--- config.mk ---
export PLATFORM = ihp-sg13g2
export DESIGN_NAME = seq_booth_multiplier
export DESIGN_NICKNAME = d
export VERILOG_FILES = /design/src/rtl/mult_pkg.sv /design/src/rtl/booth_step.sv /design/src/rtl/seq_booth_multiplier.sv
export SDC_FILE = /design/constraint.sdc
export NUM_CORES = 1
export LEC_CHECK = 0
export ABC_AREA = 0
export BUFFER_PORTS_ARGS = -buffer_cell sg13g2_buf_2
export CAP_MARGIN = 20
export CORE_MARGIN = 18
export CORE_UTILIZATION = 30
export CTS_BUF_LIST = sg13g2_buf_8
export DETAILED_ROUTE_END_ITERATION = 16
export SYNTH_ARGS = -nofsm -noshare
export SYNTH_HDL_FRONTEND = slang
export SYNTH_SLANG_ARGS = --single-unit
--- constraint.sdc ---
create_clock -name clock -period 3.6 [get_ports clock]
set_input_delay 0.36 -clock clock [delete_from_list [all_inputs] [get_ports clock]]
set_output_delay 0.36 -clock clock [all_outputs]
set_load 0.1 [all_outputs]
--- src/rtl/mult_pkg.sv ---
// mult_pkg: shared types and helpers for the sequential Booth multiplier
package mult_pkg;
  typedef enum logic [1:0] {IDLE, CALC, DONE} state_t;
  typedef enum logic [1:0] {NOP, ADD, SUB} booth_op_t;
  function automatic int cnt_w(input int width);
    return $clog2(width + 2);
  endfunction
  function automatic booth_op_t booth_decode(input logic [1:0] pair);
    return pair == 2'b10 ? SUB : pair == 2'b01 ? ADD : NOP;
  endfunction
endpackage

--- src/rtl/booth_step.sv ---
// booth_step: one radix-2 Booth add/sub followed by an arithmetic right shift of {acc, b, q}
module booth_step import mult_pkg::*; #(
  parameter int WIDTH = 8
) (
  input  logic [WIDTH+1:0] i_acc,
  input  logic [WIDTH:0]   i_a_ext,
  input  logic [WIDTH:0]   i_b_ext,
  input  logic             i_q,
  output logic [WIDTH+1:0] o_acc,
  output logic [WIDTH:0]   o_b_ext,
  output logic             o_q
);
  booth_op_t        w_op;
  logic [WIDTH+1:0] w_a;
  logic [WIDTH+1:0] w_sum;
  assign w_op    = booth_decode({i_b_ext[0], i_q});
  assign w_a     = {i_a_ext[WIDTH], i_a_ext};
  assign w_sum   = w_op == ADD ? i_acc + w_a : w_op == SUB ? i_acc - w_a : i_acc;
  assign o_acc   = {w_sum[WIDTH+1], w_sum[WIDTH+1:1]};
  assign o_b_ext = {w_sum[0], i_b_ext[WIDTH:1]};
  assign o_q     = i_b_ext[0];
endmodule

--- src/rtl/seq_booth_multiplier.sv ---
// seq_booth_multiplier: sequential radix-2 Booth multiplier, one step per clock, start/ready/done handshake
// Define MULT_EARLY_TERM_EN to finish early once the remaining multiplier bits are all-equal.
module seq_booth_multiplier import mult_pkg::*; #(
  parameter int WIDTH = 8,
  parameter int CNT_W = cnt_w(WIDTH)
) (
  input  logic               clock,
  input  logic               reset_n,
  input  logic               start,
  input  logic               is_signed,
  input  logic [WIDTH-1:0]   a,
  input  logic [WIDTH-1:0]   b,
  output logic               ready,
  output logic               busy,
  output logic               done,
  output logic [2*WIDTH-1:0] product
);
  localparam int AW = WIDTH + 2;
  localparam int BW = WIDTH + 1;
  state_t             r_state, w_state_nxt;
  logic [AW-1:0]      r_acc, w_acc_step;
  logic [BW-1:0]      r_a, r_b, w_b_step;
  logic               r_q, w_q_step;
  logic [CNT_W-1:0]   r_cnt;
  logic [2*WIDTH-1:0] r_product, w_fin_val;
  logic               w_fin, w_load;
  booth_step #(.WIDTH(WIDTH)) u_step (
    .i_acc   (r_acc),
    .i_a_ext (r_a),
    .i_b_ext (r_b),
    .i_q     (r_q),
    .o_acc   (w_acc_step),
    .o_b_ext (w_b_step),
    .o_q     (w_q_step)
  );
`ifdef MULT_EARLY_TERM_EN
  logic [BW-1:0] w_mask;
  logic          w_early;
  // unconsumed multiplier bits sit in the low BW-r_cnt positions of r_b
  assign w_mask    = {BW{1'b1}} >> r_cnt;
  assign w_early   = r_q ? &(r_b | ~w_mask) : ~|(r_b & w_mask);
  assign w_fin     = w_early | (r_cnt == CNT_W'(WIDTH));
  assign w_fin_val = w_early ? (2*WIDTH)'($signed({r_acc, r_b}) >>> (BW - r_cnt))
                             : {w_acc_step[WIDTH-2:0], w_b_step};
`else
  assign w_fin     = r_cnt == CNT_W'(WIDTH);
  assign w_fin_val = {w_acc_step[WIDTH-2:0], w_b_step};
`endif
  assign w_load  = r_state == IDLE && start;
  assign product = r_product;
  always_comb begin
    w_state_nxt = r_state;
    ready       = r_state == IDLE;
    busy        = r_state == CALC;
    done        = r_state == DONE;
    if (w_load) w_state_nxt = CALC;
    else if (r_state == CALC && w_fin) w_state_nxt = DONE;
    else if (r_state == DONE) w_state_nxt = IDLE;
  end
  always_ff @(posedge clock)
    if (!reset_n) r_state <= IDLE;
    else r_state <= w_state_nxt;
  always_ff @(posedge clock)
    if (!reset_n) begin
      r_acc     <= '0;
      r_a       <= '0;
      r_b       <= '0;
      r_q       <= 1'b0;
      r_cnt     <= '0;
      r_product <= '0;
    end else if (w_load) begin
      r_a   <= {is_signed & a[WIDTH-1], a};
      r_b   <= {is_signed & b[WIDTH-1], b};
      r_acc <= '0;
      r_q   <= 1'b0;
      r_cnt <= '0;
    end else if (r_state == CALC) begin
      r_acc <= w_acc_step;
      r_b   <= w_b_step;
      r_q   <= w_q_step;
      r_cnt <= r_cnt + CNT_W'(1);
      if (w_fin) r_product <= w_fin_val;
    end
endmodule

# Word-level counts from Yosys, hierarchy flattened

Index checks and enable logic that the tools add are counted.
W data, S select, Z words.

Register bits: 50

Add/sub/neg operators: 3
Equality and inequality tests: 7
Muxes and demuxes: 9
Bitwise logic cells: 4
Reduce and logical (&&, ||, !) cells: 8

Operators with widths:

| operator              | number |
|---|---|
| $mux W10              | 2 |
| $mux W9               | 2 |
| $add A9 B9 Y10        | 1 |
| $sub A9 B9 Y10        | 1 |
| $eq A2 B1 Y1 const B  | 3 |
| $eq A2 B2 Y1 const B  | 3 |
| $mux W2               | 3 |
| $add A4 B1 Y4 const B | 1 |
| $eq A4 B4 Y1 const B  | 1 |
| $reduce_bool A2 Y1    | 2 |
| $reduce_and A3 Y1     | 1 |
| $reduce_bool A3 Y1    | 1 |
| $and A1 B1 Y1         | 2 |
| $logic_and A1 B1 Y1   | 2 |
| $logic_not A2 Y1      | 1 |
| $mux W1               | 2 |
| $not A1 Y1            | 2 |
| $reduce_or A2 Y1      | 1 |

# Logic depth before layout (Yosys ltp)

Gate-level depths: netlist of the first run.

Depth in word-level cells: 8
Depth in mapped cells: 10
Depth with buffers taken out: 9

# By module

Synthesis of the first run repeated with hierarchy kept, for this count alone.

Cells, all modules: 418
Area, all modules: 6101.4 µm²

By module, submodules not included:

| module               | instances | cells an instance | area an instance (µm²) | seq. area each (µm²) |
|---|---|---|---|---|
| seq_booth_multiplier | 1         | 254               | 4505.2                 | 2498.4 |
| booth_step           | 1         | 164               | 1596.2                 | 0.0 |

# Worst setup path before layout of the first run

OpenSTA, ideal clock, no wires.

Path kind: register to register
Start: register r_state[0]
End: register r_b[8]
Setup time: 0.126 ns
Arrival: 1.586 ns
Required time: 3.474 ns
Path slack: 1.888 ns
Cell stages (with the launch flop): 7
Clock period less this slack: 1.712 ns
Path through: dfrbpq_1 nor2_1 and2_1 buf_1 buf_1 nand3_1 a21oi_1

Longest elaborated chain between the ends: 3
Elaborated cells between the ends (all ways): 5
Classes of those cells: 1 x eq/ne; 1 x mux; 3 x reduce/logical

Ends and longest elaborated chain:

| what                                                 | line                       | source |
|---|---|---|
| start, declared                                      | seq_booth_multiplier.sv:20 | `state_t r_state, w_state_nxt;` |
| start signal, assigned                               | seq_booth_multiplier.sv:62 | `else r_state <= w_state_nxt;` |
| $logic_not A2 Y1 (*)                                 | --                         |  |
| via ready                                            | seq_booth_multiplier.sv:13 | `output logic ready,` |
| $logic_and A1 B1 Y1 (*)                              | seq_booth_multiplier.sv:49 | `assign w_load = r_state == IDLE && start;` |
| $mux W9 / $reduce_bool A2 Y1 (equally long branches) | --                         |  |
| end signal, assigned                                 | seq_booth_multiplier.sv:73 | `r_b <= {is_signed & b[WIDTH-1], b};` |
| end signal, assigned                                 | seq_booth_multiplier.sv:79 | `r_b <= w_b_step;` |
| end, declared                                        | seq_booth_multiplier.sv:22 | `logic [BW-1:0] r_a, r_b, w_b_step;` |

Mark *: on every way through the listed nets, which the timed path passes. The rest lies on a longest branch.
A chain may end at the register's enable or synchronous reset.

# Worst setup path after layout of the first run

Start: register r_a[2]
End: register r_acc[8] (netlist name)

Longest elaborated chain between the ends: 3
Elaborated cells between the ends (all ways): 4
Classes of those cells: 2 x add/sub; 2 x mux

Ends and longest elaborated chain:

| what                   | line                       | source |
|---|---|---|
| start, declared        | seq_booth_multiplier.sv:22 |  |
| start signal, assigned | seq_booth_multiplier.sv:72 | `r_a <= {is_signed & a[WIDTH-1], a};` |
| $sub A9 B9 Y10         | booth_step.sv:18           | `assign w_sum = w_op == ADD ? i_acc + w_a : w_op == SUB ? i_acc - w_a : i_acc;` |
| $mux W10               | booth_step.sv:18           |  |
| $mux W10 (*)           | booth_step.sv:18           |  |

Every way passes the cells marked *; elsewhere a longest branch is shown, timed or not.

==> load_flow_metrics.sql, run 1 <==
INSERT INTO impl_metrics (metric_group, metric, value, unit) VALUES
('floorplan', 'start_util', '30.8', '%'),
('clocking', 'post-cts-setup-buffers', '0', ''),
('detailed_routing', 'detail_route.first_pass.iterations', '5', ''),
('clocking', 'worstSkewPairLatency', '0.17', 'ns'),
('critical_path', 'timing.critical_path.slowest_stage_cell', 'sg13g2_a221oi_1', ''),
('final_layout', 'finish.net_count', '495', ''),
('final_layout', 'area_growth_syn_to_layout', '16.5', '%'),
('global_route', 'grt_pass1_wl', '17.5', 'mm'),
('final_layout', 'postLayoutCoreUtil', '35.9', '%'),
('synthesis', 'ys_seq_area_share', '44.8', '%'),
('placement', 'dpl_cell_area', '6130', 'um^2'),
('global_route', 'first_global_vias', '2836', ''),
('sta', 'finalCritPeriodShare', '51.3', '%'),
('detailed_routing', 'viasPerCell', '5.87', ''),
('synthesis', 'synthesis.yosys.warnings', '1', ''),
('clocking', 'cts.reportedPaths.clkPinSlew', '0.03', 'ns'),
('detailed_routing', 'number_of_vias_in_the_routed_layout', '2811', ''),
('final_layout', 'multi_input_area', '2720', 'um^2'),
('critical_path', 'worstPathRequired', '3.62', 'ns'),
('power_and_ir_drop', 'largest_vdd_supply_drop', '2.85', 'mV'),
('synthesis', 'synthesis.instances', '374', ''),
('placement', 'placed_cells_incl_taps', '464', ''),
('final_layout', 'final_cell_mix', 'sg13g2_nand2_1 (76), sg13g2_a21oi_1 (53), sg13g2_dfrbpq_1 (50), sg13g2_tiehi (50), sg13g2_buf_2 (38)', ''),
('run', 'cap_violations', '0', ''),
('global_route', 'number_of_antenna_violations_at_the_first_check_in_global_routing', '0', ''),
('clocking', 'cts-root-to-sink-buffers', '2', ''),
('clocking', 'cts_max_level', '3', ''),
('worst_hold_path', 'worst_hold_path_type', 'reg2reg', ''),
('critical_path', 'cp_slowest_stage_delay', '0.26', 'ns'),
('clocking', 'tritoncts_num_sinks', '50', ''),
('global_route', 'maximum_number_of_pins_on_one_net_before_global_route_repair', '9', ''),
('placement', 'dp.final_hpwl', '8.68', 'mm'),
('sta', 'rsz0062_at_grt', 'no', ''),
('placement', 'buffer_ports.inserted', '38', ''),
('sta', 'post_route_hold_slack', '0.297', 'ns'),
('floorplan', 'tapcell.inserted', '0', ''),
('final_layout', 'fin_area', '6380', 'um^2'),
('final_layout', 'seq_area', '2450', 'um^2'),
('sta', 'tns', '0', 'ns'),
('placement', 'routabilityCongestion', '0.468', ''),
('detailed_routing', 'drcViolationCount', '0', ''),
('critical_path', 'timing.critical_path.arrival', '1.87', 'ns'),
('final_layout', 'layout_commonest_cell', 'sg13g2_nand2_1', ''),
('clocking', 'cts_resized', '0', ''),
('synthesis', 'synth_area', '5470', 'um^2'),
('critical_path', 'cpLargestDelayFamily', 'compound AO/OA/AOI/OAI gates', ''),
('floorplan', 'ios', '39', ''),
('critical_path', 'cp.buffers_inverters', '1', ''),
('global_route', 'gr-total-overflow', '0', ''),
('sta', 'worst-slew-pin-transition', '0.384', 'ns'),
('sta', 'setup_violations', '0', ''),
('floorplan', 'core.rowCount', '35', ''),
('critical_path', 'worstPathMaxFanout', '8', ''),
('run_status', 'outcome', 'finished clean', ''),
('synthesis', 'synth.lib_cells_used.distinct', '33', ''),
('floorplan', 'floorplan_die_area', '29300', 'um^2'),
('final_layout', 'fillers', '1191', ''),
('synthesis', 'synth-seq-cells', '50', ''),
('global_route', 'grt.total_usage', '5.17', '%'),
('sta', 'pins_over_their_fanout_limit', '0', ''),
('power_and_ir_drop', 'power_per_cell_area', '195', 'nW/um^2'),
('clocking', 'cts_buffer_count', '9', ''),
('critical_path', 'path_cells', 'buf_1, nor2_1, nor2_1, a21o_1, a221oi_1, nor4_1, nor4_2, a21o_1, o21ai_1, a221oi_1', ''),
('synthesis', 'postSynthAreaPerCell', '14.6', 'um^2'),
('clocking', 'clock_tree_from_tritoncts', 'done', ''),
('sta', 'finClkSkew', '0.00341', 'ns'),
('sta', 'report.final.hold_viol_count', '0', ''),
('clocking', 'clock_tree.root_cell', 'sg13g2_buf_8', ''),
('floorplan', 'die_h', '171', 'um'),
('clocking', 'cts_hold_buffers', '0', ''),
('detailed_routing', 'routedWlPerCell', '22.7', 'um');
## power by group
| group | switching [mW] | internal, mW |
|---|---|---|
| Combinational | 0.0794 | 0.0428 |
| Sequential | 0.0127 | 0.773 |
| Clock | 0.148 | 0.189 |
| Total | 0.240 | 1.01 |
## per-layer routing
layer | track usage (%) | vias to the layer above | wire [um]
Metal4 | 0.187 | 4 | 393
Metal2 | 13.6 | 1245 | 6000
Metal1 | - | 1482 | -
Metal3 | 7.58 | 80 | 4470
Metal5 | 0 | - | 3
## final timing paths
path	startpoint	to	slack, ns	depth (start not counted)
worst max-delay path	r_a[2]$_SDFFE_PN0P_	r_acc[8]$_SDFFE_PP0P_	1.75	10
worst min-delay path	product[0]$_SDFFE_PN0P_	product[0]$_SDFFE_PN0P_	0.30	2
worst max register to register	r_a[2]$_SDFFE_PN0P_	r_acc[8]$_SDFFE_PP0P_	1.75	10
worst min register to register	product[0]$_SDFFE_PN0P_	product[0]$_SDFFE_PN0P_	0.30	2
## worst reg2reg max path, stage delays in order (launching register included)
cell             delay, ns
sg13g2_dfrbpq_1       0.19
sg13g2_buf_1          0.14
sg13g2_nor2_1         0.14
sg13g2_nor2_1         0.07
sg13g2_a21o_1         0.12
sg13g2_a221oi_1       0.26
sg13g2_nor4_1         0.16
sg13g2_nor4_2         0.25
sg13g2_a21o_1         0.17
sg13g2_o21ai_1        0.05
sg13g2_a221oi_1       0.16
## cell type report
cell class | count | share of cell area [%]
Clock buffer | 9 | 3.33
Tie cell | 50 | 5.69
Timing Repair Buffer | 63 | 8.25
Clock inverter | 6 | 0.512
Multi-Input combinational cell | 287 | 42.6
Sequential cell | 50 | 38.4
Inverter | 14 | 1.19
## synth_stat cells
master	n	area share, %
sg13g2_buf_1	15	2.0
sg13g2_a221oi_1	6	1.6
sg13g2_nand3b_1	2	0.46
sg13g2_mux2_1	1	0.33
sg13g2_xnor2_1	8	2.1
sg13g2_a21oi_1	53	8.8
sg13g2_nor2b_1	6	0.99
sg13g2_o21ai_1	22	3.6
sg13g2_nand3_1	9	1.5
sg13g2_nand2b_1	10	1.7
sg13g2_mux4_1	3	2.1
sg13g2_nand4_1	4	0.80
sg13g2_or3_2	2	0.53
sg13g2_buf_8	3	1.3
sg13g2_a22oi_1	14	2.8
sg13g2_nand2_1	76	10
sg13g2_nor2_2	1	0.20
sg13g2_buf_2	3	0.50
sg13g2_xor2_1	4	1.1
sg13g2_dfrbpq_1	50	45
sg13g2_inv_1	14	1.4
sg13g2_or2_1	1	0.17
sg13g2_and3_1	4	0.93
sg13g2_a21o_1	6	1.4
sg13g2_buf_4	1	0.27
sg13g2_nor4_2	1	0.40
sg13g2_and2_1	8	1.3
sg13g2_tiehi	1	0.13
sg13g2_mux2_2	1	0.36
sg13g2_nor2_1	34	4.5
sg13g2_nor4_1	2	0.40
sg13g2_or3_1	1	0.23
sg13g2_nor3_1	8	1.3
## cell families (layout without fill, tap and decap cells)
logic type | count (synthesis) | count (layout) | synth area share, %
AO/OA/AOI/OAI | 101 | 101 | 18.2
XOR/XNOR | 12 | 12 | 3.18
buffers and inverters | 36 | 92 | 5.44
flip-flops | 50 | 50 | 44.8
multiplexers | 5 | 5 | 2.79
other | 1 | 50 | 0.133
AND/OR/NAND/NOR | 169 | 169 | 25.5
## flip-flops by register name, indices dropped and copies added (netlist names)
name	count
r_b	9
r_cnt	4
r_a	9
product	16
r_acc	9
r_state	2
r_q	1
## through the flow
| stage | setup slack [ns] | power (mW) |
|---|---|---|
| after detailed placement | 1.81 | 0.914 |
| after floorplan | 1.89 | 0.881 |
| after global placement | 1.87 | 0.912 |
| after global routing | 1.61 | 1.29 |
| final | 1.75 | 1.25 |
| after CTS | 1.79 | 1.25 |
No activity file was read; power rests on OpenSTA's default activity.
==> inputs of run 2 (changes only) <==
==> constraint.sdc (replaced) <==
create_clock -name clock -period 1.9 [get_ports clock]
set_input_delay 0.19 -clock clock [delete_from_list [all_inputs] [get_ports clock]]
set_output_delay 0.19 -clock clock [all_outputs]
set_load 0.1 [all_outputs]
==> run 2 against run 1 <==
Against the previous run:
- register-to-register slack got worse by 1.6 ns
- sequential power rose by 90%
- flip-flop and latch count unchanged
- core utilization increased by 0.10 points
- first-iteration DRC count shrank 28%
- design area is 0.28% higher
- critical endpoint is now product[15]$_SDFFE_PN0P_
- highest routed layer unchanged
==> load_flow_metrics.sql, run 2 (synthesis gave the netlist of run 1 again) <==
INSERT INTO impl_metrics (metric_group, metric, value, unit) VALUES
('sta', 'post_route_hold_slack', '0.184', 'ns'),
('sta', 'timing.slew.headroom', '87.6', '%'),
('floorplan', 'fp.coreArea', '17800', 'um^2'),
('clocking', 'cts-root-to-sink-buffers', '2', ''),
('sta', 'fin_crit', '1.70', 'ns'),
('detailed_routing', 'wl_metal4', '380', 'um'),
('floorplan', 'die_x', '171', 'um'),
('clocking', 'cts_hold_buffers', '0', ''),
('sta', 'setup_violations', '0', ''),
('run', 'cap_violations', '0', ''),
('clocking', 'post-cts-setup-buffers', '0', ''),
('detailed_routing', 'drcViolationCount', '0', ''),
('sta', 'worst-slew-pin-transition', '0.312', 'ns'),
('final_layout', 'final_cell_mix', 'sg13g2_nand2_1 (76), sg13g2_a21oi_1 (53), sg13g2_dfrbpq_1 (50), sg13g2_tiehi (50), sg13g2_buf_2 (40)', ''),
('floorplan', 'core.rowCount', '35', ''),
('floorplan', 'ios', '39', ''),
('floorplan', 'tapcell.inserted', '0', ''),
('detailed_routing', 'viasPerCell', '5.74', ''),
('power_and_ir_drop', 'power.static_leakage', '727', 'nW'),
('global_route', 'grt.total_usage', '5.15', '%'),
('final_layout', 'area_growth_syn_to_layout', '16.9', '%'),
('final_layout', 'largest_reg_flops', '16', ''),
('sta', 'number_of_pins_exceeding_their_max_slew_limit_in_the_final_report', '0', ''),
('critical_path', 'worstSetupEndpointType', 'flop', ''),
('clocking', 'cts_resized', '0', ''),
('detailed_routing', 'detail_route.wirelength.metal2', '5.79', 'mm'),
('sta', 'tns', '0', 'ns'),
('global_route', 'maximum_number_of_pins_on_one_net_before_global_route_repair', '9', ''),
('final_layout', 'post_route_cells_drive_above_1_share', '11.2', '%'),
('clocking', 'clock_tree_from_tritoncts', 'done', ''),
('critical_path', 'worstPathRequired', '1.95', 'ns'),
('detailed_routing', 'routedWlPerCell', '22.3', 'um'),
('detailed_routing', 'final_antenna_net_count', '0', ''),
('clocking', 'cts.reportedPaths.clkPinSlew', '0.03', 'ns'),
('power_and_ir_drop', 'total_power', '2.36', 'mW'),
('detailed_routing', 'detail_route.first_pass.iterations', '4', ''),
('detailed_routing', 'dr_wl_metal3', '4.53', 'mm'),
('placement', 'buffer_ports.inserted', '38', ''),
('floorplan', 'floorplan_die_area', '29300', 'um^2'),
('sta', 'rsz0062_at_grt', 'no', ''),
('detailed_routing', 'initialDrtViolationCount', '130', ''),
('floorplan', 'die_h', '171', 'um'),
('sta', 'max_clock_freq', '0.589', 'GHz'),
('sta', 'pins_over_their_fanout_limit', '0', ''),
('global_route', 'first_global_vias', '2727', ''),
('power_and_ir_drop', 'largest_vdd_supply_drop', '3.47', 'mV'),
('critical_path', 'worstSetupPathType', 'reg2reg', ''),
('placement', 'dp.final_hpwl', '8.55', 'mm'),
('sta', 'finalCritPeriodShare', '89.3', '%'),
('power_and_ir_drop', 'power_per_cell_area', '369', 'nW/um^2'),
('critical_path', 'startpoint_type', 'flop', ''),
('floorplan', 'start_util', '30.8', '%'),
('final_layout', 'diodes', '0', ''),
('critical_path', 'worstPathMaxFanout', '5', ''),
('detailed_routing', 'number_of_vias_in_the_routed_layout', '2762', ''),
('placement', 'routabilityCongestion', '0.470', ''),
('global_route', 'number_of_antenna_violations_at_the_first_check_in_global_routing', '0', ''),
('global_route', 'gr-total-overflow', '0', ''),
('sta', 'report.final.hold_viol_count', '0', ''),
('clocking', 'cts_buffer_count', '9', ''),
('final_layout', 'layout_commonest_cell', 'sg13g2_nand2_1', ''),
('clocking', 'worstSkewPairLatency', '0.18', 'ns'),
('critical_path', 'timing.critical_path.arrival', '1.74', 'ns'),
('global_route', 'grt_pass1_wl', '16.9', 'mm'),
('sta', 'finClkSkew', '0.00332', 'ns'),
('run_status', 'outcome', 'finished clean', ''),
('clocking', 'clock_tree.root_cell', 'sg13g2_buf_8', ''),
('clocking', 'tritoncts_num_sinks', '50', ''),
('worst_hold_path', 'worst_hold_path_type', 'in2reg', ''),
('final_layout', 'finish.net_count', '497', ''),
('detailed_routing', 'detail_route.wirelength', '10.7', 'mm'),
('clocking', 'cts_max_level', '3', '');
## run 2: area by class of cell
class	count	area, um^2
tie	50	363
clock inverter	6	32.7
timing repair buffer	65	544
fill	1182	11400
clock buffer	9	212
sequential	50	2450
multi-input combinational	287	2720
inverter	14	76.2
## run 2: report_power, final
part           switching (mW)  internal, mW  total (mW)
clock                   0.278         0.358       0.637
combinational           0.152        0.0819       0.234
sequential             0.0241          1.47        1.49
total                   0.454          1.91        2.36
## run 2: critical path, cell delays in order, from the launching register on
cell and delay [ns]:
sg13g2_dfrbpq_1 0.22, sg13g2_buf_1 0.13, sg13g2_nor2b_1 0.18, sg13g2_nor2_1 0.06, sg13g2_a21oi_1 0.15, sg13g2_a21o_1 0.18
sg13g2_nand3_1 0.14, sg13g2_and3_1 0.12, sg13g2_mux4_1 0.22, sg13g2_and3_1 0.10, sg13g2_nor3_1 0.09
## run 2: routing by layer
| metal | share of wire, % | up-vias | global-route usage (%) |
|---|---|---|---|
| Metal4 | 3.5 | 3 | 0.234 |
| Metal5 | 0.45 | - | 0 |
| Metal2 | 54 | 1217 | 13.2 |
| Metal1 | - | 1486 | - |
| Metal3 | 42 | 56 | 7.83 |
## run 2: through the flow
stage | instances | setup WS, ns | utilization (%) | instance area, um^2
3_3_place_gp | 466 | 0.281 | 34.6 | 6150
2_1_floorplan | 423 | 0.188 | - | 5830
3_5_place_dp | 466 | 0.197 | 34.6 | 6150
4_1_cts | 481 | 0.184 | 36.0 | 6400
5_1_grt | 481 | 0.00843 | 36.0 | 6400
6_report | 481 | 0.203 | 36.0 | 6400
## run 2: final timing paths
path / startpoint / to / slack (ns) / cells past startpoint
max: r_acc[2]$_SDFFE_PP0P_ / product[15]$_SDFFE_PN0P_ / 0.20 / 10
min: a[2] / r_a[2]$_SDFFE_PN0P_ / 0.18 / 3
max reg2reg: r_acc[2]$_SDFFE_PP0P_ / product[15]$_SDFFE_PN0P_ / 0.20 / 10
min reg2reg: r_a[8]$_SDFFE_PN0P_ / r_a[8]$_SDFFE_PN0P_ / 0.29 / 2
==> inputs of run 3 (changes only) <==
--- a/config.mk
+++ b/config.mk
@@ -12,6 +12,7 @@
 export CORE_UTILIZATION = 30
 export CTS_BUF_LIST = sg13g2_buf_8
 export DETAILED_ROUTE_END_ITERATION = 16
+export PLACE_DENSITY = 0.57
 export SYNTH_ARGS = -nofsm -noshare
 export SYNTH_HDL_FRONTEND = slang
 export SYNTH_SLANG_ARGS = --single-unit
==> run 3 against run 2 <==
Against the previous run:
- critical path depth is 2 lower
- largest power group unchanged
- worst setup slack worse by 0.014 ns
- non-clock buffer count shrank 1
- flip-flop and latch count unchanged
- die area stayed put
- power rose by 0.22%
- via count fell by 2.4%
==> load_flow_metrics.sql, run 3 (synthesis gave the netlist of run 1 again) <==
INSERT INTO impl_metrics (metric_group, metric, value, unit) VALUES
('sta', 'tns', '0', 'ns'),
('worst_hold_path', 'worst_hold_path_type', 'in2reg', ''),
('detailed_routing', 'detail_route.wirelength.metal2', '6.08', 'mm'),
('critical_path', 'cp.buffers_inverters', '0', ''),
('clocking', 'tritoncts_num_sinks', '50', ''),
('sta', 'rsz0062_at_grt', 'no', ''),
('floorplan', 'tapcell.inserted', '0', ''),
('critical_path', 'regToRegEndpoint', 'r_acc[7]$_SDFFE_PP0P_', ''),
('power_and_ir_drop', 'power_per_cell_area', '370', 'nW/um^2'),
('detailed_routing', 'detail_route.wirelength', '11.0', 'mm'),
('clocking', 'post-cts-setup-buffers', '0', ''),
('sta', 'finalCritPeriodShare', '90.0', '%'),
('sta', 'number_of_pins_exceeding_their_max_slew_limit_in_the_final_report', '0', ''),
('final_layout', 'fin_area', '6390', 'um^2'),
('global_route', 'grt_pass1_wl', '17.5', 'mm'),
('final_layout', 'fillers', '1194', ''),
('clocking', 'cts.reportedPaths.clkPinSlew', '0.03', 'ns'),
('detailed_routing', 'drcViolationCount', '0', ''),
('global_route', 'gr-total-overflow', '0', ''),
('placement', 'place_ws', '0.230', 'ns'),
('floorplan', 'core.rowCount', '35', ''),
('floorplan', 'ios', '39', ''),
('detailed_routing', 'highest_layer', 'Metal4', ''),
('sta', 'fin_crit', '1.71', 'ns'),
('clocking', 'clock_tree.root_cell', 'sg13g2_buf_8', ''),
('run_status', 'outcome', 'finished clean', ''),
('critical_path', 'r2r-start', 'r_a[1]$_SDFFE_PN0P_', ''),
('global_route', 'grt.total_usage', '5.26', '%'),
('critical_path', 'cpLargestDelayFamily', 'simple AND/OR/NAND/NOR gates', ''),
('clocking', 'cts_buffer_count', '9', ''),
('global_route', 'first_global_vias', '2790', ''),
('clocking', 'cts_resized', '0', ''),
('critical_path', 'timing.critical_path.arrival', '1.76', 'ns'),
('placement', 'placed_cells_incl_taps', '465', ''),
('detailed_routing', 'final_antenna_net_count', '0', ''),
('final_layout', 'largest_reg_flops', '16', ''),
('floorplan', 'die_h', '171', 'um'),
('critical_path', 'path_cells', 'nor2_1, o21ai_1, a221oi_1, nor4_1, nor4_2, mux2_2, a21oi_1, nand3b_1', ''),
('final_layout', 'final_cell_mix', 'sg13g2_nand2_1 (76), sg13g2_a21oi_1 (53), sg13g2_dfrbpq_1 (50), sg13g2_tiehi (50), sg13g2_buf_2 (39)', ''),
('power_and_ir_drop', 'power.static_leakage', '725', 'nW'),
('sta', 'pins_over_their_fanout_limit', '0', ''),
('floorplan', 'start_util', '30.8', '%'),
('sta', 'setup_ws', '0.189', 'ns'),
('critical_path', 'timing.critical_path.slowest_stage_cell', 'sg13g2_a221oi_1', ''),
('worst_hold_path', 'worstHoldPathCells', '3', ''),
('placement', 'dp.final_hpwl', '8.65', 'mm'),
('global_route', 'maximum_number_of_pins_on_one_net_before_global_route_repair', '9', ''),
('detailed_routing', 'dr_wl_metal3', '4.81', 'mm'),
('floorplan', 'die_x', '171', 'um'),
('final_layout', 'diodes', '0', ''),
('worst_hold_path', 'hold_path_end', 'r_a[3]$_SDFFE_PN0P_', ''),
('placement', 'buffer_ports.inserted', '38', ''),
('detailed_routing', 'wl_metal4', '113', 'um'),
('sta', 'report.final.hold_viol_count', '0', ''),
('worst_hold_path', 'worst_hold_startpoint', 'a[3]', ''),
('critical_path', 'startpoint_type', 'flop', ''),
('final_layout', 'post_route_cells_drive_above_1_share', '11.0', '%'),
('final_layout', 'finish.net_count', '496', ''),
('sta', 'finClkSkew', '0.00408', 'ns'),
('run', 'cap_violations', '0', ''),
('clocking', 'cts_max_level', '3', ''),
('final_layout', 'layout.cells.non_filler', '480', ''),
('clocking', 'clock_tree_from_tritoncts', 'done', ''),
('clocking', 'cts_hold_buffers', '0', ''),
('clocking', 'worstSkewPairLatency', '0.17', 'ns'),
('sta', 'max_clock_freq', '0.585', 'GHz'),
('final_layout', 'layout_commonest_cell', 'sg13g2_nand2_1', ''),
('sta', 'setup_violations', '0', ''),
('critical_path', 'worstPathMaxFanout', '8', ''),
('floorplan', 'floorplan_die_area', '29300', 'um^2'),
('placement', 'dpl_cell_area', '6140', 'um^2'),
('critical_path', 'worstSetupEndpointType', 'flop', ''),
('critical_path', 'worstPathRequired', '1.95', 'ns'),
('sta', 'timing.slew.headroom', '85.2', '%'),
('detailed_routing', 'viasPerCell', '5.62', ''),
('critical_path', 'r2r.worst_path.cells', '8', ''),
('detailed_routing', 'detail_route.first_pass.iterations', '4', ''),
('power_and_ir_drop', 'largest_vdd_supply_drop', '6.13', 'mV'),
('critical_path', 'cp_slowest_stage_delay', '0.34', 'ns'),
('detailed_routing', 'routedWlPerCell', '22.9', 'um'),
('sta', 'worst-slew-pin-transition', '0.371', 'ns'),
('critical_path', 'worstSetupPathType', 'reg2reg', ''),
('global_route', 'number_of_antenna_violations_at_the_first_check_in_global_routing', '0', ''),
('final_layout', 'area_growth_syn_to_layout', '16.7', '%'),
('clocking', 'cts-root-to-sink-buffers', '2', ''),
('detailed_routing', 'number_of_vias_in_the_routed_layout', '2697', ''),
('floorplan', 'fp.coreArea', '17800', 'um^2'),
('placement', 'routabilityCongestion', '0.468', ''),
('detailed_routing', 'initialDrtViolationCount', '99', ''),
('critical_path', 'ff2ff_setup_slack', '0.19', 'ns');
run 3: changes by cell type in the layout (fill, tap and decap cells not counted):
cell          change
sg13g2_buf_2      -1
run 3: final cells by class:
type	instances	area, um^2	area share (%)
Clock inverter	6	32.7	0.511
Clock buffer	9	212	3.32
Inverter	14	76.2	1.19
Multi-Input combinational cell	287	2720	42.6
Timing Repair Buffer	64	535	8.38
Tie cell	50	363	5.68
Sequential cell	50	2450	38.4
run 3: where the power goes:
| group | total, mW | internal [mW] | switching [mW] |
|---|---|---|---|
| registers | 1.49 | 1.47 | 0.0250 |
| logic | 0.233 | 0.0814 | 0.152 |
| clock network | 0.642 | 0.359 | 0.282 |
| total | 2.37 | 1.91 | 0.459 |
run 3: through the flow:
| stage | hold WS (ns) | total power [mW] | util (%) |
|---|---|---|---|
| floorplan | 0.277 | 1.67 | - |
| global placement | 0.289 | 1.73 | 34.5 |
| detailed placement | 0.290 | 1.74 | 34.5 |
| CTS | 0.178 | 2.39 | 35.9 |
| global route | 0.186 | 2.46 | 35.9 |
| finish | 0.187 | 2.37 | 35.9 |
run 3: worst max-delay path by stage:
stage	startpoint	end	slack, ns	depth (start not counted)
floorplan	r_state[0]$_SDFFE_PN0P_	r_b[8]$_SDFFE_PN0P_	0.19	6
global placement	r_a[2]$_SDFFE_PN0P_	r_acc[7]$_SDFFE_PP0P_	0.28	10
detailed placement	r_a[1]$_SDFFE_PN0P_	r_acc[7]$_SDFFE_PP0P_	0.23	8
CTS	r_a[1]$_SDFFE_PN0P_	r_acc[7]$_SDFFE_PP0P_	0.22	8
global route	r_a[1]$_SDFFE_PN0P_	r_acc[4]$_SDFFE_PP0P_	0.07	9
finish	r_a[1]$_SDFFE_PN0P_	r_acc[7]$_SDFFE_PP0P_	0.19	8
run 3: worst register-to-register path, delay by kind of cell, from the launching register on:
kind	cells	stage delay, ns
AOI/OAI and AO/OA	3	0.54
DFF	1	0.24
muxes	1	0.23
and+or+nand+nor	4	0.61
run 3: metal layers:
metal,vias up,GRT usage (%)
Metal2,1181,13.0
Metal1,1486,-
Metal5,-,0
Metal4,0,0
Metal3,30,8.55
